File: config.mk
export PLATFORM = asap7
export DESIGN_NAME = hazard_md_unit_flat
export DESIGN_NICKNAME = d
export VERILOG_FILES = /design/src/rtl/hazard_md_if.sv /design/src/rtl/hazard_md_unit.sv /design/src/flat_wrapper.sv
export SDC_FILE = /design/constraint.sdc
export NUM_CORES = 1
export LEC_CHECK = 0
export BUFFER_PORTS_ARGS = -buffer_cell BUFx3_ASAP7_75t_R
export CORE_UTILIZATION = 53
export CORNER = BC
export DETAILED_ROUTE_END_ITERATION = 8
export PLACE_DENSITY = 0.93
export RECOVER_POWER = 100
export SYNTH_ARGS = -nofsm -noshare
export SYNTH_HDL_FRONTEND = slang
export SYNTH_SLANG_ARGS = --single-unit
File: constraint.sdc
# times in ps, capacitances in fF
create_clock -name clk -period 495 [get_ports clk]
set_input_delay 99 -clock clk [delete_from_list [all_inputs] [get_ports clk]]
set_output_delay 99 -clock clk [all_outputs]
set_load 5 [all_outputs]
File: src/rtl/hazard_md_if.sv
// Bus between the datapath and hazard_md_unit: register indices, write/load
// flags and mul/div strobes in; forwarding selects, stall/flush and mul/div status out.
// HAZARD_STALL_CNT_EN adds the stall_cnt output.
interface hazard_md_if #(
    parameter int unsigned REG_AW = 5,
    parameter int unsigned CNT_W  = 32
);
    logic [REG_AW-1:0] rsD;
    logic [REG_AW-1:0] rtD;
    logic [REG_AW-1:0] rsE;
    logic [REG_AW-1:0] rtE;
    logic [REG_AW-1:0] writeregE;
    logic [REG_AW-1:0] writeregM;
    logic [REG_AW-1:0] writeregW;
    logic              regwriteE;
    logic              regwriteM;
    logic              regwriteW;
    logic              memtoregE;
    logic              memtoregM;
    logic              branchD;
    logic              hilo_useD;
    logic              mdstartE;
    logic              flushall;

    logic              forwardaD;
    logic              forwardbD;
    logic [1:0]        forwardaE;
    logic [1:0]        forwardbE;
    logic              stallF;
    logic              stallD;
    logic              flushD;
    logic              flushE;
    logic              md_busy;
    logic              md_done;
    logic              md_abort;
`ifdef HAZARD_STALL_CNT_EN
    logic [CNT_W-1:0]  stall_cnt;
`endif

    // Reject degenerate widths at elaboration.
    if (REG_AW == 0 || CNT_W == 0) begin : g_bad_cfg
        $error("hazard_md_if: REG_AW and CNT_W must be non-zero");
    end

    // Datapath side.
    modport master (
`ifdef HAZARD_STALL_CNT_EN
        input  stall_cnt,
`endif
        output rsD, rtD, rsE, rtE, writeregE, writeregM, writeregW,
        output regwriteE, regwriteM, regwriteW, memtoregE, memtoregM,
        output branchD, hilo_useD, mdstartE, flushall,
        input  forwardaD, forwardbD, forwardaE, forwardbE,
        input  stallF, stallD, flushD, flushE, md_busy, md_done, md_abort
    );

    // Hazard unit side.
    modport slave (
`ifdef HAZARD_STALL_CNT_EN
        output stall_cnt,
`endif
        input  rsD, rtD, rsE, rtE, writeregE, writeregM, writeregW,
        input  regwriteE, regwriteM, regwriteW, memtoregE, memtoregM,
        input  branchD, hilo_useD, mdstartE, flushall,
        output forwardaD, forwardbD, forwardaE, forwardbE,
        output stallF, stallD, flushD, flushE, md_busy, md_done, md_abort
    );
endinterface

File: src/rtl/hazard_md_unit.sv
// Pipeline hazard controller: GPR forwarding, load-use/branch stalls, HI/LO
// interlock behind a mul/div latency countdown, and a pipeline-wide flush.
// Define HAZARD_STALL_CNT_EN to add a saturating stall-cycle counter (stall_cnt).
module hazard_md_unit #(
    parameter int unsigned REG_AW = 5,
    parameter int unsigned MD_LAT = 32,
    parameter int unsigned CNT_W  = 32
) (
    input  logic         clk,
    input  logic         resetn,
    hazard_md_if.slave   bus
);
    localparam int unsigned MD_CW = $clog2(MD_LAT + 1);
    localparam logic [REG_AW-1:0] ZERO_REG = '0;

    // Reject configurations the countdown cannot represent.
    if (MD_LAT < 1 || CNT_W == 0 || REG_AW == 0) begin : g_bad_cfg
        $error("hazard_md_unit: MD_LAT must be >= 1, widths non-zero");
    end

    logic [MD_CW-1:0] cnt;
    logic             md_abort_q;
    logic             md_busy_w;
    logic             lwstall;
    logic             brstall;
    logic             mdstall;
    logic             stall;
    logic             stall_d;

    assign md_busy_w = (cnt != '0);

    // GPR forwarding selects; M stage wins over W, register 0 never forwards.
    always_comb begin
        bus.forwardaD = 1'b0;
        bus.forwardbD = 1'b0;
        bus.forwardaE = 2'b00;
        bus.forwardbE = 2'b00;

        bus.forwardaD = (bus.rsD != ZERO_REG) && (bus.rsD == bus.writeregM) && bus.regwriteM;
        bus.forwardbD = (bus.rtD != ZERO_REG) && (bus.rtD == bus.writeregM) && bus.regwriteM;

        if (bus.rsE != ZERO_REG) begin
            if ((bus.rsE == bus.writeregM) && bus.regwriteM) begin
                bus.forwardaE = 2'b10;
            end else if ((bus.rsE == bus.writeregW) && bus.regwriteW) begin
                bus.forwardaE = 2'b01;
            end
        end

        if (bus.rtE != ZERO_REG) begin
            if ((bus.rtE == bus.writeregM) && bus.regwriteM) begin
                bus.forwardbE = 2'b10;
            end else if ((bus.rtE == bus.writeregW) && bus.regwriteW) begin
                bus.forwardbE = 2'b01;
            end
        end
    end

    // Stall sources and pipeline-register controls; flushall overrides stalls.
    always_comb begin
        lwstall = bus.memtoregE &&
                  ((bus.rtE == bus.rsD) || (bus.rtE == bus.rtD));
        brstall = bus.branchD &&
                  ((bus.regwriteE && ((bus.writeregE == bus.rsD) || (bus.writeregE == bus.rtD))) ||
                   (bus.memtoregM && ((bus.writeregM == bus.rsD) || (bus.writeregM == bus.rtD))));
        mdstall = bus.hilo_useD && (md_busy_w || bus.mdstartE);
        stall   = lwstall || brstall || mdstall;
        stall_d = stall && !bus.flushall;

        bus.stallF = stall_d;
        bus.stallD = stall_d;
        bus.flushE = stall || bus.flushall;
        bus.flushD = bus.flushall;
    end

    // Mul/div latency countdown; a flush during busy cancels and flags an abort.
    always_ff @(posedge clk) begin
        if (!resetn) begin
            cnt        <= '0;
            md_abort_q <= 1'b0;
        end else begin
            md_abort_q <= 1'b0;
            if (bus.mdstartE && !bus.flushall) begin
                cnt <= MD_CW'(MD_LAT);
            end else if (bus.flushall && (cnt != '0)) begin
                cnt        <= '0;
                md_abort_q <= 1'b1;
            end else if (cnt != '0) begin
                cnt <= cnt - MD_CW'(1);
            end
        end
    end

    assign bus.md_busy  = md_busy_w;
    assign bus.md_done  = (cnt == MD_CW'(1));
    assign bus.md_abort = md_abort_q;

`ifdef HAZARD_STALL_CNT_EN
    logic [CNT_W-1:0] stall_cnt_q;

    // Saturating count of cycles in which D is held.
    always_ff @(posedge clk) begin
        if (!resetn) begin
            stall_cnt_q <= '0;
        end else if (stall_d && (stall_cnt_q != '1)) begin
            stall_cnt_q <= stall_cnt_q + CNT_W'(1);
        end
    end

    assign bus.stall_cnt = stall_cnt_q;
`endif
endmodule

File: src/flat_wrapper.sv
// flat-port wrapper written by rule: the top's interface ports become plain ports
module hazard_md_unit_flat 
#(
    parameter int unsigned REG_AW = 5,
    parameter int unsigned MD_LAT = 32,
    parameter int unsigned CNT_W  = 32
)
  (clk, resetn, bus_rsD, bus_rtD, bus_rsE, bus_rtE, bus_writeregE, bus_writeregM, bus_writeregW, bus_regwriteE, bus_regwriteM, bus_regwriteW, bus_memtoregE, bus_memtoregM, bus_branchD, bus_hilo_useD, bus_mdstartE, bus_flushall, bus_forwardaD, bus_forwardbD, bus_forwardaE, bus_forwardbE, bus_stallF, bus_stallD, bus_flushD, bus_flushE, bus_md_busy, bus_md_done, bus_md_abort);
  hazard_md_if #(.REG_AW(REG_AW), .CNT_W(CNT_W)) bus_i ();
  input  logic clk;
  input  logic resetn;
  input wire logic [$bits(bus_i.rsD)-1:0] bus_rsD;
  input wire logic [$bits(bus_i.rtD)-1:0] bus_rtD;
  input wire logic [$bits(bus_i.rsE)-1:0] bus_rsE;
  input wire logic [$bits(bus_i.rtE)-1:0] bus_rtE;
  input wire logic [$bits(bus_i.writeregE)-1:0] bus_writeregE;
  input wire logic [$bits(bus_i.writeregM)-1:0] bus_writeregM;
  input wire logic [$bits(bus_i.writeregW)-1:0] bus_writeregW;
  input wire logic [$bits(bus_i.regwriteE)-1:0] bus_regwriteE;
  input wire logic [$bits(bus_i.regwriteM)-1:0] bus_regwriteM;
  input wire logic [$bits(bus_i.regwriteW)-1:0] bus_regwriteW;
  input wire logic [$bits(bus_i.memtoregE)-1:0] bus_memtoregE;
  input wire logic [$bits(bus_i.memtoregM)-1:0] bus_memtoregM;
  input wire logic [$bits(bus_i.branchD)-1:0] bus_branchD;
  input wire logic [$bits(bus_i.hilo_useD)-1:0] bus_hilo_useD;
  input wire logic [$bits(bus_i.mdstartE)-1:0] bus_mdstartE;
  input wire logic [$bits(bus_i.flushall)-1:0] bus_flushall;
  output wire logic [$bits(bus_i.forwardaD)-1:0] bus_forwardaD;
  output wire logic [$bits(bus_i.forwardbD)-1:0] bus_forwardbD;
  output wire logic [$bits(bus_i.forwardaE)-1:0] bus_forwardaE;
  output wire logic [$bits(bus_i.forwardbE)-1:0] bus_forwardbE;
  output wire logic [$bits(bus_i.stallF)-1:0] bus_stallF;
  output wire logic [$bits(bus_i.stallD)-1:0] bus_stallD;
  output wire logic [$bits(bus_i.flushD)-1:0] bus_flushD;
  output wire logic [$bits(bus_i.flushE)-1:0] bus_flushE;
  output wire logic [$bits(bus_i.md_busy)-1:0] bus_md_busy;
  output wire logic [$bits(bus_i.md_done)-1:0] bus_md_done;
  output wire logic [$bits(bus_i.md_abort)-1:0] bus_md_abort;
  assign bus_i.rsD = bus_rsD;
  assign bus_i.rtD = bus_rtD;
  assign bus_i.rsE = bus_rsE;
  assign bus_i.rtE = bus_rtE;
  assign bus_i.writeregE = bus_writeregE;
  assign bus_i.writeregM = bus_writeregM;
  assign bus_i.writeregW = bus_writeregW;
  assign bus_i.regwriteE = bus_regwriteE;
  assign bus_i.regwriteM = bus_regwriteM;
  assign bus_i.regwriteW = bus_regwriteW;
  assign bus_i.memtoregE = bus_memtoregE;
  assign bus_i.memtoregM = bus_memtoregM;
  assign bus_i.branchD = bus_branchD;
  assign bus_i.hilo_useD = bus_hilo_useD;
  assign bus_i.mdstartE = bus_mdstartE;
  assign bus_i.flushall = bus_flushall;
  assign bus_forwardaD = bus_i.forwardaD;
  assign bus_forwardbD = bus_i.forwardbD;
  assign bus_forwardaE = bus_i.forwardaE;
  assign bus_forwardbE = bus_i.forwardbE;
  assign bus_stallF = bus_i.stallF;
  assign bus_stallD = bus_i.stallD;
  assign bus_flushD = bus_i.flushD;
  assign bus_flushE = bus_i.flushE;
  assign bus_md_busy = bus_i.md_busy;
  assign bus_md_done = bus_i.md_done;
  assign bus_md_abort = bus_i.md_abort;
  hazard_md_unit #(.REG_AW(REG_AW), .MD_LAT(MD_LAT), .CNT_W(CNT_W)) u_core (.clk(clk), .resetn(resetn), .bus(bus_i));
endmodule
==> flow_summary.html, run 1 <==
<table>
<tr><th>Metric</th><th>Value</th></tr>
<tr><th colspan="2">Critical path</th></tr>
<tr><td>Critical-path cell list</td><td>BUFx3, XNOR2x2, AND5x1, OA211x2, OA31x2, BUFx2</td></tr>
<tr><td>Launch point of the critical path</td><td>bus_rsD[2]</td></tr>
<tr><td>Worst Setup EP</td><td>bus_stallD</td></tr>
<tr><td>Critical register-to-register path endpoint</td><td>u_core.cnt[1]</td></tr>
<tr><td>Crit path kind</td><td>in2out</td></tr>
<tr><td>Type of element capturing the critical path</td><td>output pin</td></tr>
<tr><td>Beginning of the worst register-to-register path</td><td>u_core.cnt[0]</td></tr>
<tr><td>Count of buffer and inverter cells on the critical path</td><td>2</td></tr>
<tr><td>Cell at the slowest stage of the critical path</td><td>AND5x1_ASAP7_75t_R</td></tr>
<tr><td>Register-to-Register Path Depth</td><td>4</td></tr>
<tr><td>Stages on the worst setup path</td><td>6</td></tr>
<tr><td>Required time reported for the critical path endpoint</td><td>396 ps</td></tr>
<tr><td>Slowest Stage Delay on Critical Path</td><td>32 ps</td></tr>
<tr><td>Category of cells accounting for the largest share of critical-path delay</td><td>compound AO/OA/AOI/OAI gates</td></tr>
<tr><td>WP data arrival</td><td>231 ps</td></tr>
<tr><td>Maximum net fanout on the critical path</td><td>4</td></tr>
<tr><td>Critical path launch point type</td><td>input port</td></tr>
<tr><td>Worst reg2reg setup slack</td><td>333 ps</td></tr>
<tr><th colspan="2">Power</th></tr>
<tr><td>Power per standard cell area</td><td>4490 mW/mm²</td></tr>
<tr><td>Final Power</td><td>0.101 mW</td></tr>
<tr><td>Worst voltage drop across the vdd grid</td><td>0.00306 V</td></tr>
<tr><td>Leakage</td><td>16.8 nW</td></tr>
<tr><th colspan="2">Synth</th></tr>
<tr><td>Area fraction of the dominant cell type after synthesis</td><td>33.2%</td></tr>
<tr><td>Mean instance size in the synthesized netlist</td><td>0.133 µm²</td></tr>
<tr><td>Post-synth ARST share</td><td>0%</td></tr>
<tr><td>Post-synthesis net count</td><td>173</td></tr>
<tr><td>Count of unique library cells instantiated by Yosys</td><td>24</td></tr>
<tr><td>Sequential element share of the synthesized area</td><td>12.1%</td></tr>
<tr><td>Number of storage elements in the synthesis netlist</td><td>7</td></tr>
<tr><td>Leading cell types by total area after synthesis</td><td>XNOR2x2_ASAP7_75t_R 33%, XOR2x2_ASAP7_75t_R 13%, DFFHQNx1_ASAP7_75t_R 12%</td></tr>
<tr><td>Post-synthesis instance total</td><td>127</td></tr>
<tr><td>Cell accounting for the most synthesized area</td><td>XNOR2x2_ASAP7_75t_R</td></tr>
<tr><td>Synthesis warning total</td><td>1</td></tr>
<tr><td>Post-synth design cell area</td><td>16.9 µm²</td></tr>
<tr><td>Post-synth top flop</td><td>DFFHQNx1_ASAP7_75t_R</td></tr>
<tr><th colspan="2">Placed design</th></tr>
<tr><td>Post-detailed-placement half-perimeter wirelength</td><td>357 µm</td></tr>
<tr><td># placed instances</td><td>220</td></tr>
<tr><td>Final estimated routing congestion in global placement</td><td>0.546</td></tr>
<tr><td>Worst setup timing slack at the placement stage</td><td>168 ps</td></tr>
<tr><td># port buffers</td><td>58</td></tr>
<tr><th colspan="2">STA</th></tr>
<tr><td>TNS Setup</td><td>0 ps</td></tr>
<tr><td>Worst-Margin Slew</td><td>49.1 ps</td></tr>
<tr><td>RSZ-0062 raised after global routing</td><td>false</td></tr>
<tr><td>Count of final max-slew check failures</td><td>0</td></tr>
<tr><td>Final Hold Slack</td><td>56.9 ps</td></tr>
<tr><td>Fin. Hold Viols</td><td>0</td></tr>
<tr><td>Clock period minus worst slack</td><td>330 ps</td></tr>
<tr><td>Final WS setup</td><td>165 ps</td></tr>
<tr><td>Number of setup violations in the final report</td><td>0</td></tr>
<tr><td>Max-slew headroom at the worst pin</td><td>84.7%</td></tr>
<tr><td>Post-route fraction of the period consumed by the critical path</td><td>66.7%</td></tr>
<tr><td>Layout Skew</td><td>1.25 ps</td></tr>
<tr><td>Fmax</td><td>3030 MHz</td></tr>
<tr><th colspan="2">GRT</th></tr>
<tr><td>Most Crowded Layer GR</td><td>M3</td></tr>
<tr><td>Number of global-route vias before repair</td><td>1500</td></tr>
<tr><td>M3 global-route usage</td><td>18.0%</td></tr>
<tr><td>First-pass GRT wire length</td><td>642 µm</td></tr>
<tr><td>Global routing M4 resource utilization</td><td>4.03%</td></tr>
<tr><td>Overflow left after global routing</td><td>0</td></tr>
<tr><td>M2 usage in global routing</td><td>14.5%</td></tr>
<tr><td>Global routing usage summed across all routing layers</td><td>8.39%</td></tr>
<tr><td>Maximum number of pins on one net before global-route repair</td><td>9</td></tr>
<tr><th colspan="2">Die</th></tr>
<tr><td>Starting density of the core</td><td>55.8%</td></tr>
<tr><td>Chip width</td><td>7.65 µm</td></tr>
<tr><td>Standard-cell rows</td><td>20</td></tr>
<tr><td>Area of the core</td><td>30.3 µm²</td></tr>
<tr><td>Die height</td><td>7.65 µm</td></tr>
<tr><td>I/O pins</td><td>59</td></tr>
<tr><td>Die Footprint</td><td>58.5 µm²</td></tr>
<tr><th colspan="2">Clock network</th></tr>
<tr><td>Clock buffer depth</td><td>2</td></tr>
<tr><td>CTS buffer count</td><td>3</td></tr>
<tr><td>Number of buffers added for setup after CTS</td><td>0</td></tr>
<tr><td>Quantity of gates resized following cts</td><td>0</td></tr>
<tr><td>Clock latency on the worst-skew pair</td><td>27 ps</td></tr>
<tr><td>Number of clock sinks seen by CTS</td><td>7</td></tr>
<tr><td>Hold buffers post-CTS</td><td>0</td></tr>
<tr><td>Root buffer cell</td><td>BUFx2_ASAP7_75t_R</td></tr>
<tr><td>Clock tree from TritonCTS</td><td>built</td></tr>
<tr><td>Register clock-pin slew on the reported worst setup and hold paths</td><td>11 ps</td></tr>
<tr><td>Maximum level of the CTS H-tree</td><td>1</td></tr>
<tr><th colspan="2">Drt</th></tr>
<tr><td>Vias per std cell</td><td>6.07</td></tr>
<tr><td>WL/cell</td><td>1.74 µm</td></tr>
<tr><td>Antenna-violating nets left</td><td>0</td></tr>
<tr><td>Iteration-0 DRC count of the detailed router</td><td>12</td></tr>
<tr><td>Final wirelength</td><td>389 µm</td></tr>
<tr><td>Total via count after detailed routing</td><td>1360</td></tr>
<tr><td>Count of TritonRoute iterations in the first routing pass</td><td>5</td></tr>
<tr><td>Total DRC errors in the routed layout</td><td>0</td></tr>
<tr><th colspan="2">Cells and area</th></tr>
<tr><td>Total inserted antenna cells</td><td>0</td></tr>
<tr><td>Area added between synthesis and finish</td><td>33.4%</td></tr>
<tr><td>Fraction of final layout cells with drive strength greater than 1</td><td>66.8%</td></tr>
<tr><td>Non-Filler Instances</td><td>224</td></tr>
<tr><td>Net count of the finished layout</td><td>231</td></tr>
<tr><th colspan="2">Status</th></tr>
<tr><td>Run status</td><td>completed</td></tr>
<tr><th colspan="2">Worst hold path</th></tr>
<tr><td>Class of the tightest hold or removal check</td><td>reg2reg</td></tr>
<tr><th colspan="2">Run</th></tr>
<tr><td>Maximum capacitance violations</td><td>0</td></tr>
</table>
## synthesized netlist by cell type, types with 3 or more instances
cell	n
AND2x2_ASAP7_75t_R	3
NOR2x1_ASAP7_75t_R	9
XNOR2x2_ASAP7_75t_R	35
AND5x1_ASAP7_75t_R	4
AND3x1_ASAP7_75t_R	10
OA211x2_ASAP7_75t_R	5
INVx1_ASAP7_75t_R	8
OR4x1_ASAP7_75t_R	6
XOR2x2_ASAP7_75t_R	14
AND4x1_ASAP7_75t_R	6
BUFx2_ASAP7_75t_R	3
DFFHQNx1_ASAP7_75t_R	7
## power breakdown
part	total, mW	internal [mW]	switching, mW	leakage, nW
clock network	0.0184	0.0106	0.00776	0.174
logic	0.0595	0.0375	0.0220	15.5
registers	0.0235	0.0224	0.00104	1.15
## worst min-delay path: stages (launching register included)
cell and delay [ps]:
DFFHQNx1_ASAP7_75t_R 44, AOI21x1_ASAP7_75t_R 8, OA21x2_ASAP7_75t_R 17
## per-layer routing
layer / vias to the layer above / wire, µm
M2: 669 / 120
M6: 0 / 0
M7: - / 0
M5: 0 / 29
M4: 28 / 49
M1: 561 / -
M3: 102 / 188
## metrics by stage
| step | area, µm² | utilization, % |
|---|---|---|
| floorplan | 16.9 | - |
| global route | 22.6 | 74.4 |
| detailed placement | 22.6 | 74.7 |
| CTS | 22.9 | 75.6 |
| global placement | 22.6 | 74.7 |
| finish | 22.6 | 74.4 |
## cells in the final DEF, fill, tap and decap left out, types with 2 or more instances in the layout
cell type             netlist  routed
OA21x2_ASAP7_75t_R          2       2
INVx1_ASAP7_75t_R           8       8
OR5x1_ASAP7_75t_R           2       2
BUFx2_ASAP7_75t_R           3      17
OR4x1_ASAP7_75t_R           6       6
BUFx3_ASAP7_75t_R           0      45
DFFHQNx1_ASAP7_75t_R        7       7
XOR2x2_ASAP7_75t_R         14      14
AND4x1_ASAP7_75t_R          6       6
AND3x1_ASAP7_75t_R         10      10
AND2x2_ASAP7_75t_R          3       3
NOR2x1_ASAP7_75t_R          9       9
OA211x2_ASAP7_75t_R         5       5
AO21x1_ASAP7_75t_R          2       2
XNOR2x2_ASAP7_75t_R        35      35
OR3x1_ASAP7_75t_R           2       2
AND5x1_ASAP7_75t_R          4       5
## state kept, by name, summed over array words and instances (netlist names)
register	flops
u_core.bus.md_abort	1
u_core.cnt	6
## kinds of logic (layout without fill, tap and decap cells)
kind of cell / after synthesis / after routing / share of synthesized area [%]
XOR/XNOR: 49 / 49 / 46.5
flip-flops: 7 / 7 / 12.1
AO/OA/AOI/OAI: 13 / 13 / 9.40
buffers and inverters: 13 / 70 / 5.09
AND/OR/NAND/NOR: 45 / 45 / 27.0
## worst min path at each step
stage | start | end | slack, ps | cells after the start
detailed placement | u_core.cnt[5] | u_core.cnt[5] | 58 | 2
floorplan | u_core.cnt[0] | u_core.cnt[0] | 54 | 2
CTS | u_core.cnt[5] | u_core.cnt[5] | 58 | 2
finish | u_core.cnt[2] | u_core.cnt[2] | 57 | 2
global placement | u_core.cnt[5] | u_core.cnt[5] | 57 | 2
global route | u_core.cnt[2] | u_core.cnt[2] | 59 | 2
## cell type report
cell class / count / area [µm²]
Clock buffer: 4 / 0.292
Fill cell: 158 / 7.76
Sequential cell: 7 / 2.04
Multi-Input combinational cell: 107 / 13.8
Inverter: 8 / 0.350
Tap cell: 40 / 1.17
Timing Repair Buffer: 58 / 4.88
(Power assumes the default switching activity.)
==> run 2: changes to the inputs <==
--- a/config.mk
+++ b/config.mk
@@ -6,10 +6,10 @@
 export NUM_CORES = 1
 export LEC_CHECK = 0
 export BUFFER_PORTS_ARGS = -buffer_cell BUFx3_ASAP7_75t_R
-export CORE_UTILIZATION = 53
+export CORE_UTILIZATION = 44
 export CORNER = BC
 export DETAILED_ROUTE_END_ITERATION = 8
-export PLACE_DENSITY = 0.93
+export PLACE_DENSITY = 0.83
 export RECOVER_POWER = 100
 export SYNTH_ARGS = -nofsm -noshare
 export SYNTH_HDL_FRONTEND = slang
==> constraint.sdc (replaced) <==
# times in ps, capacitances in fF
create_clock -name clk -period 280 [get_ports clk]
set_input_delay 56 -clock clk [delete_from_list [all_inputs] [get_ports clk]]
set_output_delay 56 -clock clk [all_outputs]
set_load 5 [all_outputs]
==> run 2 against run 1 <==
Flip-flop and latch count is the same. Clock skew up 0.33 ps. Die area rose by 15%. Power grew 79%. Critical path depth shrank 1. Wire length rose by 2.8%. Cell count grew 2.2%. Sequential share of layout area down 0.16 points. Sequential power is 76% higher. Clock-buffer cell count unchanged. Clock power rose by 82%. Hold slack got worse by 16 ps. Largest cell class unchanged. Largest power group unchanged. Highest routed layer unchanged.
==> flow_summary.html, run 2 (same netlist as run 1, synthesis figures left out) <==
<table>
<tr><th>Metric</th><th>Value</th></tr>
<tr><th colspan="2">Status</th></tr>
<tr><td>Run status</td><td>completed</td></tr>
<tr><th colspan="2">STA</th></tr>
<tr><td>RSZ-0062 raised after global routing</td><td>false</td></tr>
<tr><td>TNS Setup</td><td>0 ps (unchanged)</td></tr>
<tr><td>Layout Skew</td><td>1.58 ps (+0.329 ps)</td></tr>
<tr><td>Fin. Hold Viols</td><td>0 (unchanged)</td></tr>
<tr><td>Clock period minus worst slack</td><td>265 ps</td></tr>
<tr><td>Worst-Margin Slew</td><td>47.8 ps (-1.30 ps)</td></tr>
<tr><td>Number of setup violations in the final report</td><td>0 (unchanged)</td></tr>
<tr><td>Post-route fraction of the period consumed by the critical path</td><td>94.7%</td></tr>
<tr><td>Fmax</td><td>3770 MHz</td></tr>
<tr><td>Max-slew headroom at the worst pin</td><td>85.1% (+0.41 points)</td></tr>
<tr><td>Count of final max-slew check failures</td><td>0 (unchanged)</td></tr>
<tr><th colspan="2">Critical path</th></tr>
<tr><td>Category of cells accounting for the largest share of critical-path delay</td><td>simple AND/OR/NAND/NOR gates</td></tr>
<tr><td>Register-to-Register Path Depth</td><td>4 (unchanged)</td></tr>
<tr><td>Critical register-to-register path endpoint</td><td>u_core.cnt[2]</td></tr>
<tr><td>Worst reg2reg setup slack</td><td>122 ps (-211 ps)</td></tr>
<tr><td>Type of element capturing the critical path</td><td>output pin</td></tr>
<tr><td>Beginning of the worst register-to-register path</td><td>u_core.cnt[1]</td></tr>
<tr><td>Maximum net fanout on the critical path</td><td>7 (+3)</td></tr>
<tr><td>Slowest Stage Delay on Critical Path</td><td>55 ps (+23 ps)</td></tr>
<tr><td>Critical-path cell list</td><td>AND5x2, NAND3x1, AO222x2, OR4x1, BUFx3</td></tr>
<tr><td>Count of buffer and inverter cells on the critical path</td><td>1 (-1)</td></tr>
<tr><td>Cell at the slowest stage of the critical path</td><td>DFFHQNx1_ASAP7_75t_R</td></tr>
<tr><td>Critical path launch point type</td><td>register</td></tr>
<tr><td>WP data arrival</td><td>209 ps (-22 ps)</td></tr>
<tr><td>Required time reported for the critical path endpoint</td><td>224 ps (-172 ps)</td></tr>
<tr><td>Crit path kind</td><td>reg2out</td></tr>
<tr><th colspan="2">Clock network</th></tr>
<tr><td>Register clock-pin slew on the reported worst setup and hold paths</td><td>11 ps (about the same)</td></tr>
<tr><td>Maximum level of the CTS H-tree</td><td>1 (unchanged)</td></tr>
<tr><td>Clock buffer depth</td><td>2 (unchanged)</td></tr>
<tr><td>Number of clock sinks seen by CTS</td><td>7 (unchanged)</td></tr>
<tr><td>Number of buffers added for setup after CTS</td><td>0 (unchanged)</td></tr>
<tr><td>Quantity of gates resized following cts</td><td>0 (unchanged)</td></tr>
<tr><td>CTS buffer count</td><td>3 (unchanged)</td></tr>
<tr><td>Clock latency on the worst-skew pair</td><td>28 ps (about the same)</td></tr>
<tr><td>Hold buffers post-CTS</td><td>0 (unchanged)</td></tr>
<tr><td>Root buffer cell</td><td>BUFx2_ASAP7_75t_R</td></tr>
<tr><td>Clock tree from TritonCTS</td><td>built</td></tr>
<tr><th colspan="2">Cells and area</th></tr>
<tr><td>Leading cell types in the layout, fill and taps excluded</td><td>47 x BUFx3_ASAP7_75t_R, 35 x XNOR2x2_ASAP7_75t_R, 16 x BUFx2_ASAP7_75t_R, 14 x XOR2x2_ASAP7_75t_R, 10 x AND3x1_ASAP7_75t_R</td></tr>
<tr><td>Max FFs per register</td><td>6 (unchanged)</td></tr>
<tr><td>Biggest register</td><td>u_core.cnt</td></tr>
<tr><td>Total inserted antenna cells</td><td>0 (unchanged)</td></tr>
<tr><td>Area of the multi-input gates</td><td>14.0 µm² (+1.3%)</td></tr>
<tr><td>Fraction of final layout cells with drive strength greater than 1</td><td>67.6% (+0.72 points)</td></tr>
<tr><td>Area added between synthesis and finish</td><td>35.8%</td></tr>
<tr><td>Most frequent standard cell in the layout excluding fill and tap cells</td><td>BUFx3_ASAP7_75t_R</td></tr>
<tr><td>Net count of the finished layout</td><td>232 (+0.43%)</td></tr>
<tr><td>Non-Filler Instances</td><td>229 (+2.2%)</td></tr>
<tr><td>Area taken by flip-flops and latches</td><td>2.04 µm² (unchanged)</td></tr>
<tr><td>Fill count</td><td>198 (+25%)</td></tr>
<tr><th colspan="2">Die</th></tr>
<tr><td>I/O pins</td><td>59 (unchanged)</td></tr>
<tr><td>Standard-cell rows</td><td>22 (+10%)</td></tr>
<tr><td>Die Footprint</td><td>67.2 µm² (+15%)</td></tr>
<tr><td>Area of the core</td><td>36.6 µm² (+21%)</td></tr>
<tr><td>Die height</td><td>8.20 µm (+7.2%)</td></tr>
<tr><td>Chip width</td><td>8.20 µm (+7.2%)</td></tr>
<tr><td>Starting density of the core</td><td>46.3% (-9.5 points)</td></tr>
<tr><th colspan="2">Power</th></tr>
<tr><td>Sequential power share</td><td>22.8% (-0.3 points)</td></tr>
<tr><td>Leakage</td><td>17.1 nW (+1.6%)</td></tr>
<tr><td>Internal power</td><td>0.126 mW (+78%)</td></tr>
<tr><td>Clock network fraction of design power</td><td>18.4% (+0.3 points)</td></tr>
<tr><td>Worst voltage drop across the vdd grid</td><td>0.00174 V (-43%)</td></tr>
<tr><td>Switching power share of the total</td><td>30.8% (+0.41 points)</td></tr>
<tr><td>Logic pwr share</td><td>58.8% (about the same)</td></tr>
<tr><td>Net switching power figure</td><td>0.0558 mW (+81%)</td></tr>
<tr><td>Power per standard cell area</td><td>7900 mW/mm² (+76%)</td></tr>
<tr><th colspan="2">Drt</th></tr>
<tr><td>WL M3</td><td>202 µm (+7.4%)</td></tr>
<tr><td>Total via count after detailed routing</td><td>1410 (+3.7%)</td></tr>
<tr><td>WL/cell</td><td>1.75 µm (+0.58%)</td></tr>
<tr><td>Vias per std cell</td><td>6.16 (+1.4%)</td></tr>
<tr><td>Routed length on M2</td><td>126 µm (+5.0%)</td></tr>
<tr><td>Antenna-violating nets left</td><td>0 (unchanged)</td></tr>
<tr><td>Count of TritonRoute iterations in the first routing pass</td><td>4 (-1)</td></tr>
<tr><td>Total DRC errors in the routed layout</td><td>0 (unchanged)</td></tr>
<tr><td>M4 wirelength from detailed routing</td><td>46 µm (-6.1%)</td></tr>
<tr><td>Final wirelength</td><td>400 µm (+2.8%)</td></tr>
<tr><td>Iteration-0 DRC count of the detailed router</td><td>17 (+5)</td></tr>
<tr><th colspan="2">GRT</th></tr>
<tr><td>Number of global-route vias before repair</td><td>1514 (+0.93%)</td></tr>
<tr><td>First-pass GRT wire length</td><td>655 µm (+2.0%)</td></tr>
<tr><td>Overflow left after global routing</td><td>0 (unchanged)</td></tr>
<tr><td>Maximum number of pins on one net before global-route repair</td><td>8 (-1)</td></tr>
<tr><td>Global routing usage summed across all routing layers</td><td>7.63% (-0.76 points)</td></tr>
<tr><th colspan="2">Placed design</th></tr>
<tr><td># port buffers</td><td>58 (unchanged)</td></tr>
<tr><td>Post-detailed-placement half-perimeter wirelength</td><td>358 µm (+0.28%)</td></tr>
<tr><td>Final estimated routing congestion in global placement</td><td>0.520 (-4.8%)</td></tr>
<tr><td># placed instances</td><td>225 (+2.3%)</td></tr>
<tr><th colspan="2">Worst hold path</th></tr>
<tr><td>HP Start</td><td>resetn</td></tr>
<tr><td>Min-Delay Path Depth</td><td>2 (unchanged)</td></tr>
<tr><td>Class of the tightest hold or removal check</td><td>in2reg</td></tr>
<tr><td>Hold EP</td><td>u_core.cnt[5]</td></tr>
<tr><th colspan="2">Run</th></tr>
<tr><td>Maximum capacitance violations</td><td>0 (unchanged)</td></tr>
</table>
-- run 2: cell count changes in the layout (fill, tap and decap cells not counted) --
cell / before / now
AND5x2_ASAP7_75t_R: 0 / 1
BUFx2_ASAP7_75t_R: 17 / 16
BUFx3_ASAP7_75t_R: 45 / 47
AND5x1_ASAP7_75t_R: 5 / 4
-- run 2: worst max-delay path by stage --
| stage | startpoint | endpoint | slack [ps] | cells past startpoint |
|---|---|---|---|---|
| floorplan | bus_rtE[4] | bus_stallF | 41 | 6 |
| global placement | bus_rtE[4] | bus_flushE | 38 | 6 |
| CTS | u_core.cnt[1] | bus_flushE | 15 | 5 |
| finish | u_core.cnt[1] | bus_flushE | 15 | 5 |
| global route | u_core.cnt[1] | bus_flushE | 10 | 5 |
| detailed placement | bus_rtE[4] | bus_flushE | 37 | 6 |
-- run 2: final cells by class --
| type | count | area share (%) |
|---|---|---|
| flip-flops and latches | 7 | 8.89 |
| repair buffers | 59 | 21.7 |
| clock buffers | 4 | 1.27 |
| inverters | 8 | 1.52 |
| multi-input cells | 107 | 61.0 |
| well taps | 44 | 5.59 |
-- run 2: through the flow --
step | total power, mW | instance area, µm² | setup slack, ps | hold WS (ps) | utilization (%)
global placement | 0.149 | 22.8 | 38.3 | 57.1 | 62.5
detailed placement | 0.150 | 22.8 | 37.2 | 57.9 | 62.5
CTS | 0.183 | 23.1 | 14.9 | 40.4 | 63.3
floorplan | 0.112 | 16.9 | 41.0 | 53.5 | -
global route | 0.186 | 23.0 | 9.97 | 39.8 | 62.8
finish | 0.181 | 23.0 | 14.8 | 40.6 | 62.8
-- run 2: worst reg2reg max path, stage by stage (launching register included) --
cell and delay, ps:
DFFHQNx1_ASAP7_75t_R 53, AND5x2_ASAP7_75t_R 36, NAND2x1_ASAP7_75t_R 18, AND3x1_ASAP7_75t_R 27, OA21x2_ASAP7_75t_R 18
-- run 2: layer usage --
| layer | track usage [%] | share of wire [%] | vias to the layer above |
|---|---|---|---|
| M1 | - | - | 563 |
| M2 | 13.6 | 32 | 725 |
| M3 | 16.4 | 51 | 95 |
| M4 | 3.81 | 12 | 27 |
| M5 | 3.35 | 6.0 | 0 |
| M6 | 0 | 0 | 0 |
| M7 | 0 | 0 | - |
-- run 2: power groups by stage --
stage | Combinational (mW) | Clock [mW] | Sequential (mW)
after global placement | 0.106 | 0 | 0.0424
final | 0.107 | 0.0334 | 0.0413
after CTS | 0.108 | 0.0338 | 0.0413
after detailed placement | 0.108 | 0 | 0.0424
after global routing | 0.110 | 0.0352 | 0.0414
after floorplan | 0.0705 | 0 | 0.0418
==> run 3: changes to the inputs <==
--- a/config.mk
+++ b/config.mk
@@ -6,10 +6,11 @@
 export NUM_CORES = 1
 export LEC_CHECK = 0
 export BUFFER_PORTS_ARGS = -buffer_cell BUFx3_ASAP7_75t_R
-export CORE_UTILIZATION = 44
+export CORE_ASPECT_RATIO = 0.5
+export CORE_UTILIZATION = 49
 export CORNER = BC
 export DETAILED_ROUTE_END_ITERATION = 8
-export PLACE_DENSITY = 0.83
+export PLACE_DENSITY = 0.87
 export RECOVER_POWER = 100
 export SYNTH_ARGS = -nofsm -noshare
 export SYNTH_HDL_FRONTEND = slang
==> constraint.sdc (replaced) <==
# times in ps, capacitances in fF
create_clock -name clk -period 275 [get_ports clk]
set_input_delay 55 -clock clk [delete_from_list [all_inputs] [get_ports clk]]
set_output_delay 55 -clock clk [all_outputs]
set_load 5 [all_outputs]
==> run 3 against run 2 <==
Wire length down 7.5%. First-iteration DRC count grew to 2.5 times the previous value. Via count up 1.3%. Core utilization grew 4.3 points. Flip-flop and latch count unchanged. Setup slack got worse by 3.6 ps. Register-to-register slack about the same. Highest routed layer unchanged.
==> flow_summary.html, run 3 (same netlist as run 1, synthesis figures left out) <==
<table>
<tr><th>Metric</th><th>Value</th></tr>
<tr><th colspan="2">Placed design</th></tr>
<tr><td># port buffers</td><td>58 (unchanged)</td></tr>
<tr><td>Standard cell area after detailed placement</td><td>22.5 µm² (-1.4%)</td></tr>
<tr><td>Post-detailed-placement half-perimeter wirelength</td><td>332 µm (-7.3%)</td></tr>
<tr><td>Worst setup timing slack at the placement stage</td><td>34.8 ps (-2.42 ps)</td></tr>
<tr><td>Final estimated routing congestion in global placement</td><td>0.512 (-1.6%)</td></tr>
<tr><th colspan="2">Power</th></tr>
<tr><td>Final Power</td><td>0.183 mW (+1.0%)</td></tr>
<tr><td>Worst voltage drop across the vdd grid</td><td>0.00167 V (-4.0%)</td></tr>
<tr><td>Power per standard cell area</td><td>8150 mW/mm² (+3.2%)</td></tr>
<tr><td>Leakage</td><td>17.1 nW (+0.22%)</td></tr>
<tr><th colspan="2">Die</th></tr>
<tr><td>I/O pins</td><td>59 (unchanged)</td></tr>
<tr><td>Die Footprint</td><td>63.4 µm² (-5.6%)</td></tr>
<tr><td>Area of the core</td><td>33.5 µm² (-8.5%)</td></tr>
<tr><td>Standard-cell rows</td><td>15 (-32%)</td></tr>
<tr><td>Die height</td><td>6.15 µm (-25%)</td></tr>
<tr><td>Starting density of the core</td><td>50.5% (+4.3 points)</td></tr>
<tr><td>Chip width</td><td>10.3 µm (+26%)</td></tr>
<tr><th colspan="2">Drt</th></tr>
<tr><td>Antenna-violating nets left</td><td>0 (unchanged)</td></tr>
<tr><td>WL M3</td><td>164 µm (-19%)</td></tr>
<tr><td>Total via count after detailed routing</td><td>1429 (+1.3%)</td></tr>
<tr><td>Routed length on M2</td><td>133 µm (+5.6%)</td></tr>
<tr><td>M4 wirelength from detailed routing</td><td>27 µm (-41%)</td></tr>
<tr><td>Total DRC errors in the routed layout</td><td>0 (unchanged)</td></tr>
<tr><td>Iteration-0 DRC count of the detailed router</td><td>43 (+26)</td></tr>
<tr><td>Count of TritonRoute iterations in the first routing pass</td><td>4 (unchanged)</td></tr>
<tr><td>Final wirelength</td><td>370 µm (-7.5%)</td></tr>
<tr><td>WL/cell</td><td>1.71 µm (-1.9%)</td></tr>
<tr><td>Vias per std cell</td><td>6.62 (+7.4%)</td></tr>
<tr><td>Max layer used</td><td>M5</td></tr>
<tr><th colspan="2">STA</th></tr>
<tr><td>RSZ-0062 raised after global routing</td><td>false</td></tr>
<tr><td>Fmax</td><td>3790 MHz</td></tr>
<tr><td>Worst-Margin Slew</td><td>45.5 ps (-2.33 ps)</td></tr>
<tr><td>Final WS setup</td><td>11.2 ps (-3.60 ps)</td></tr>
<tr><td>Layout Skew</td><td>1.42 ps (-0.164 ps)</td></tr>
<tr><td>Fin. Hold Viols</td><td>0 (unchanged)</td></tr>
<tr><td>Post-route fraction of the period consumed by the critical path</td><td>95.9%</td></tr>
<tr><td>Clock period minus worst slack</td><td>264 ps</td></tr>
<tr><td>Count of final max-slew check failures</td><td>0 (unchanged)</td></tr>
<tr><td>Number of setup violations in the final report</td><td>0 (unchanged)</td></tr>
<tr><td>Max-slew headroom at the worst pin</td><td>85.8% (+0.73 points)</td></tr>
<tr><td>TNS Setup</td><td>0 ps (unchanged)</td></tr>
<tr><th colspan="2">Cells and area</th></tr>
<tr><td>Post-route cell area</td><td>22.5 µm² (-2.2%)</td></tr>
<tr><td>Max FFs per register</td><td>6 (unchanged)</td></tr>
<tr><td>Leading cell types in the layout, fill and taps excluded</td><td>48 x BUFx3_ASAP7_75t_R, 35 x XNOR2x2_ASAP7_75t_R, 16 x BUFx2_ASAP7_75t_R, 14 x XOR2x2_ASAP7_75t_R, 10 x AND3x1_ASAP7_75t_R</td></tr>
<tr><td>Biggest register</td><td>u_core.cnt</td></tr>
<tr><td>Total inserted antenna cells</td><td>0 (unchanged)</td></tr>
<tr><td>Fill count</td><td>184 (-7.1%)</td></tr>
<tr><td>Area added between synthesis and finish</td><td>32.8%</td></tr>
<tr><td>Most frequent standard cell in the layout excluding fill and tap cells</td><td>BUFx3_ASAP7_75t_R</td></tr>
<tr><td>Fin util</td><td>67.1% (+4.3 points)</td></tr>
<tr><td>Net count of the finished layout</td><td>233 (+0.43%)</td></tr>
<tr><td>Fraction of final layout cells with drive strength greater than 1</td><td>67.2% (-0.36 points)</td></tr>
<tr><th colspan="2">Critical path</th></tr>
<tr><td>Critical path launch point type</td><td>register</td></tr>
<tr><td>Category of cells accounting for the largest share of critical-path delay</td><td>simple AND/OR/NAND/NOR gates</td></tr>
<tr><td>Required time reported for the critical path endpoint</td><td>220 ps (-4 ps)</td></tr>
<tr><td>Critical-path cell list</td><td>AND5x1, NAND3x1, AO222x2, OR4x1, BUFx3</td></tr>
<tr><td>Count of buffer and inverter cells on the critical path</td><td>1 (unchanged)</td></tr>
<tr><td>Slowest Stage Delay on Critical Path</td><td>49 ps (-6 ps)</td></tr>
<tr><td>Crit path kind</td><td>reg2out</td></tr>
<tr><td>Type of element capturing the critical path</td><td>output pin</td></tr>
<tr><td>Cell at the slowest stage of the critical path</td><td>DFFHQNx1_ASAP7_75t_R</td></tr>
<tr><td>WP data arrival</td><td>209 ps (about the same)</td></tr>
<tr><td>Maximum net fanout on the critical path</td><td>5 (-2)</td></tr>
<tr><th colspan="2">Clock network</th></tr>
<tr><td>Number of clock sinks seen by CTS</td><td>7 (unchanged)</td></tr>
<tr><td>Clock latency on the worst-skew pair</td><td>27 ps (about the same)</td></tr>
<tr><td>Root buffer cell</td><td>BUFx2_ASAP7_75t_R</td></tr>
<tr><td>Clock buffer depth</td><td>2 (unchanged)</td></tr>
<tr><td>Quantity of gates resized following cts</td><td>0 (unchanged)</td></tr>
<tr><td>Hold buffers post-CTS</td><td>0 (unchanged)</td></tr>
<tr><td>CTS buffer count</td><td>3 (unchanged)</td></tr>
<tr><td>Number of buffers added for setup after CTS</td><td>0 (unchanged)</td></tr>
<tr><td>Register clock-pin slew on the reported worst setup and hold paths</td><td>11 ps (about the same)</td></tr>
<tr><td>Clock tree from TritonCTS</td><td>built</td></tr>
<tr><td>Maximum level of the CTS H-tree</td><td>1 (unchanged)</td></tr>
<tr><th colspan="2">GRT</th></tr>
<tr><td>Maximum number of pins on one net before global-route repair</td><td>8 (unchanged)</td></tr>
<tr><td>First-pass GRT wire length</td><td>610 µm (-6.9%)</td></tr>
<tr><td>Number of global-route vias before repair</td><td>1488 (-1.7%)</td></tr>
<tr><td>Global routing usage summed across all routing layers</td><td>7.48% (-0.15 points)</td></tr>
<tr><td>Overflow left after global routing</td><td>0 (unchanged)</td></tr>
<tr><th colspan="2">Status</th></tr>
<tr><td>Run status</td><td>completed</td></tr>
<tr><th colspan="2">Worst hold path</th></tr>
<tr><td>Class of the tightest hold or removal check</td><td>in2reg</td></tr>
<tr><th colspan="2">Run</th></tr>
<tr><td>Maximum capacitance violations</td><td>0 (unchanged)</td></tr>
</table>
[run 3: cell count changes in the layout (fill, tap and decap cells not counted), sizes merged]
cell,delta
BUF,+1
[run 3: cell type report]
cell class	instances	area, µm²	share of cell area (%)
multi-input cells	107	13.8	61.6
clock buffers	4	0.292	1.30
inverters	8	0.350	1.56
repair buffers	60	5.07	22.6
flip-flops and latches	7	2.04	9.09
well taps	30	0.875	3.89
[run 3: through the flow]
stage | std cells | hold slack, ps
2_1_floorplan | 127 | 53.5
3_3_place_gp | 212 | 57.0
3_5_place_dp | 212 | 57.2
4_1_cts | 216 | 39.9
5_1_grt | 216 | 38.9
6_report | 216 | 40.7
[run 3: report_power, final]
group	switching [mW]	leakage, nW	total, mW	internal (mW)
combinational	0.0400	15.8	0.108	0.0681
sequential	0.00131	1.15	0.0416	0.0403
clock	0.0143	0.174	0.0334	0.0192
[run 3: worst paths after layout]
path	endpoint	from	slack, ps	cells after the start
setup reg to reg	u_core.cnt[2]	u_core.cnt[2]	121	4
setup / recovery	bus_flushE	u_core.cnt[2]	11	5
hold / removal	u_core.cnt[5]	resetn	41	2
hold reg to reg	u_core.cnt[5]	u_core.cnt[5]	57	2
[run 3: routing by layer]
metal / global-route usage (%) / up-vias
M5: 5.35 / 0
M7: 0 / -
M6: 0 / 0
M3: 15.3 / 92
M4: 2.39 / 46
M1: - / 565
M2: 14.0 / 726
[run 3: worst reg2reg max path: cells and delay by family, from the launching register on]
kind	cells	stage delay (ps)
flip-flops	1	47
AO/OA/AOI/OAI	1	18
AND/OR/NAND/NOR	3	83
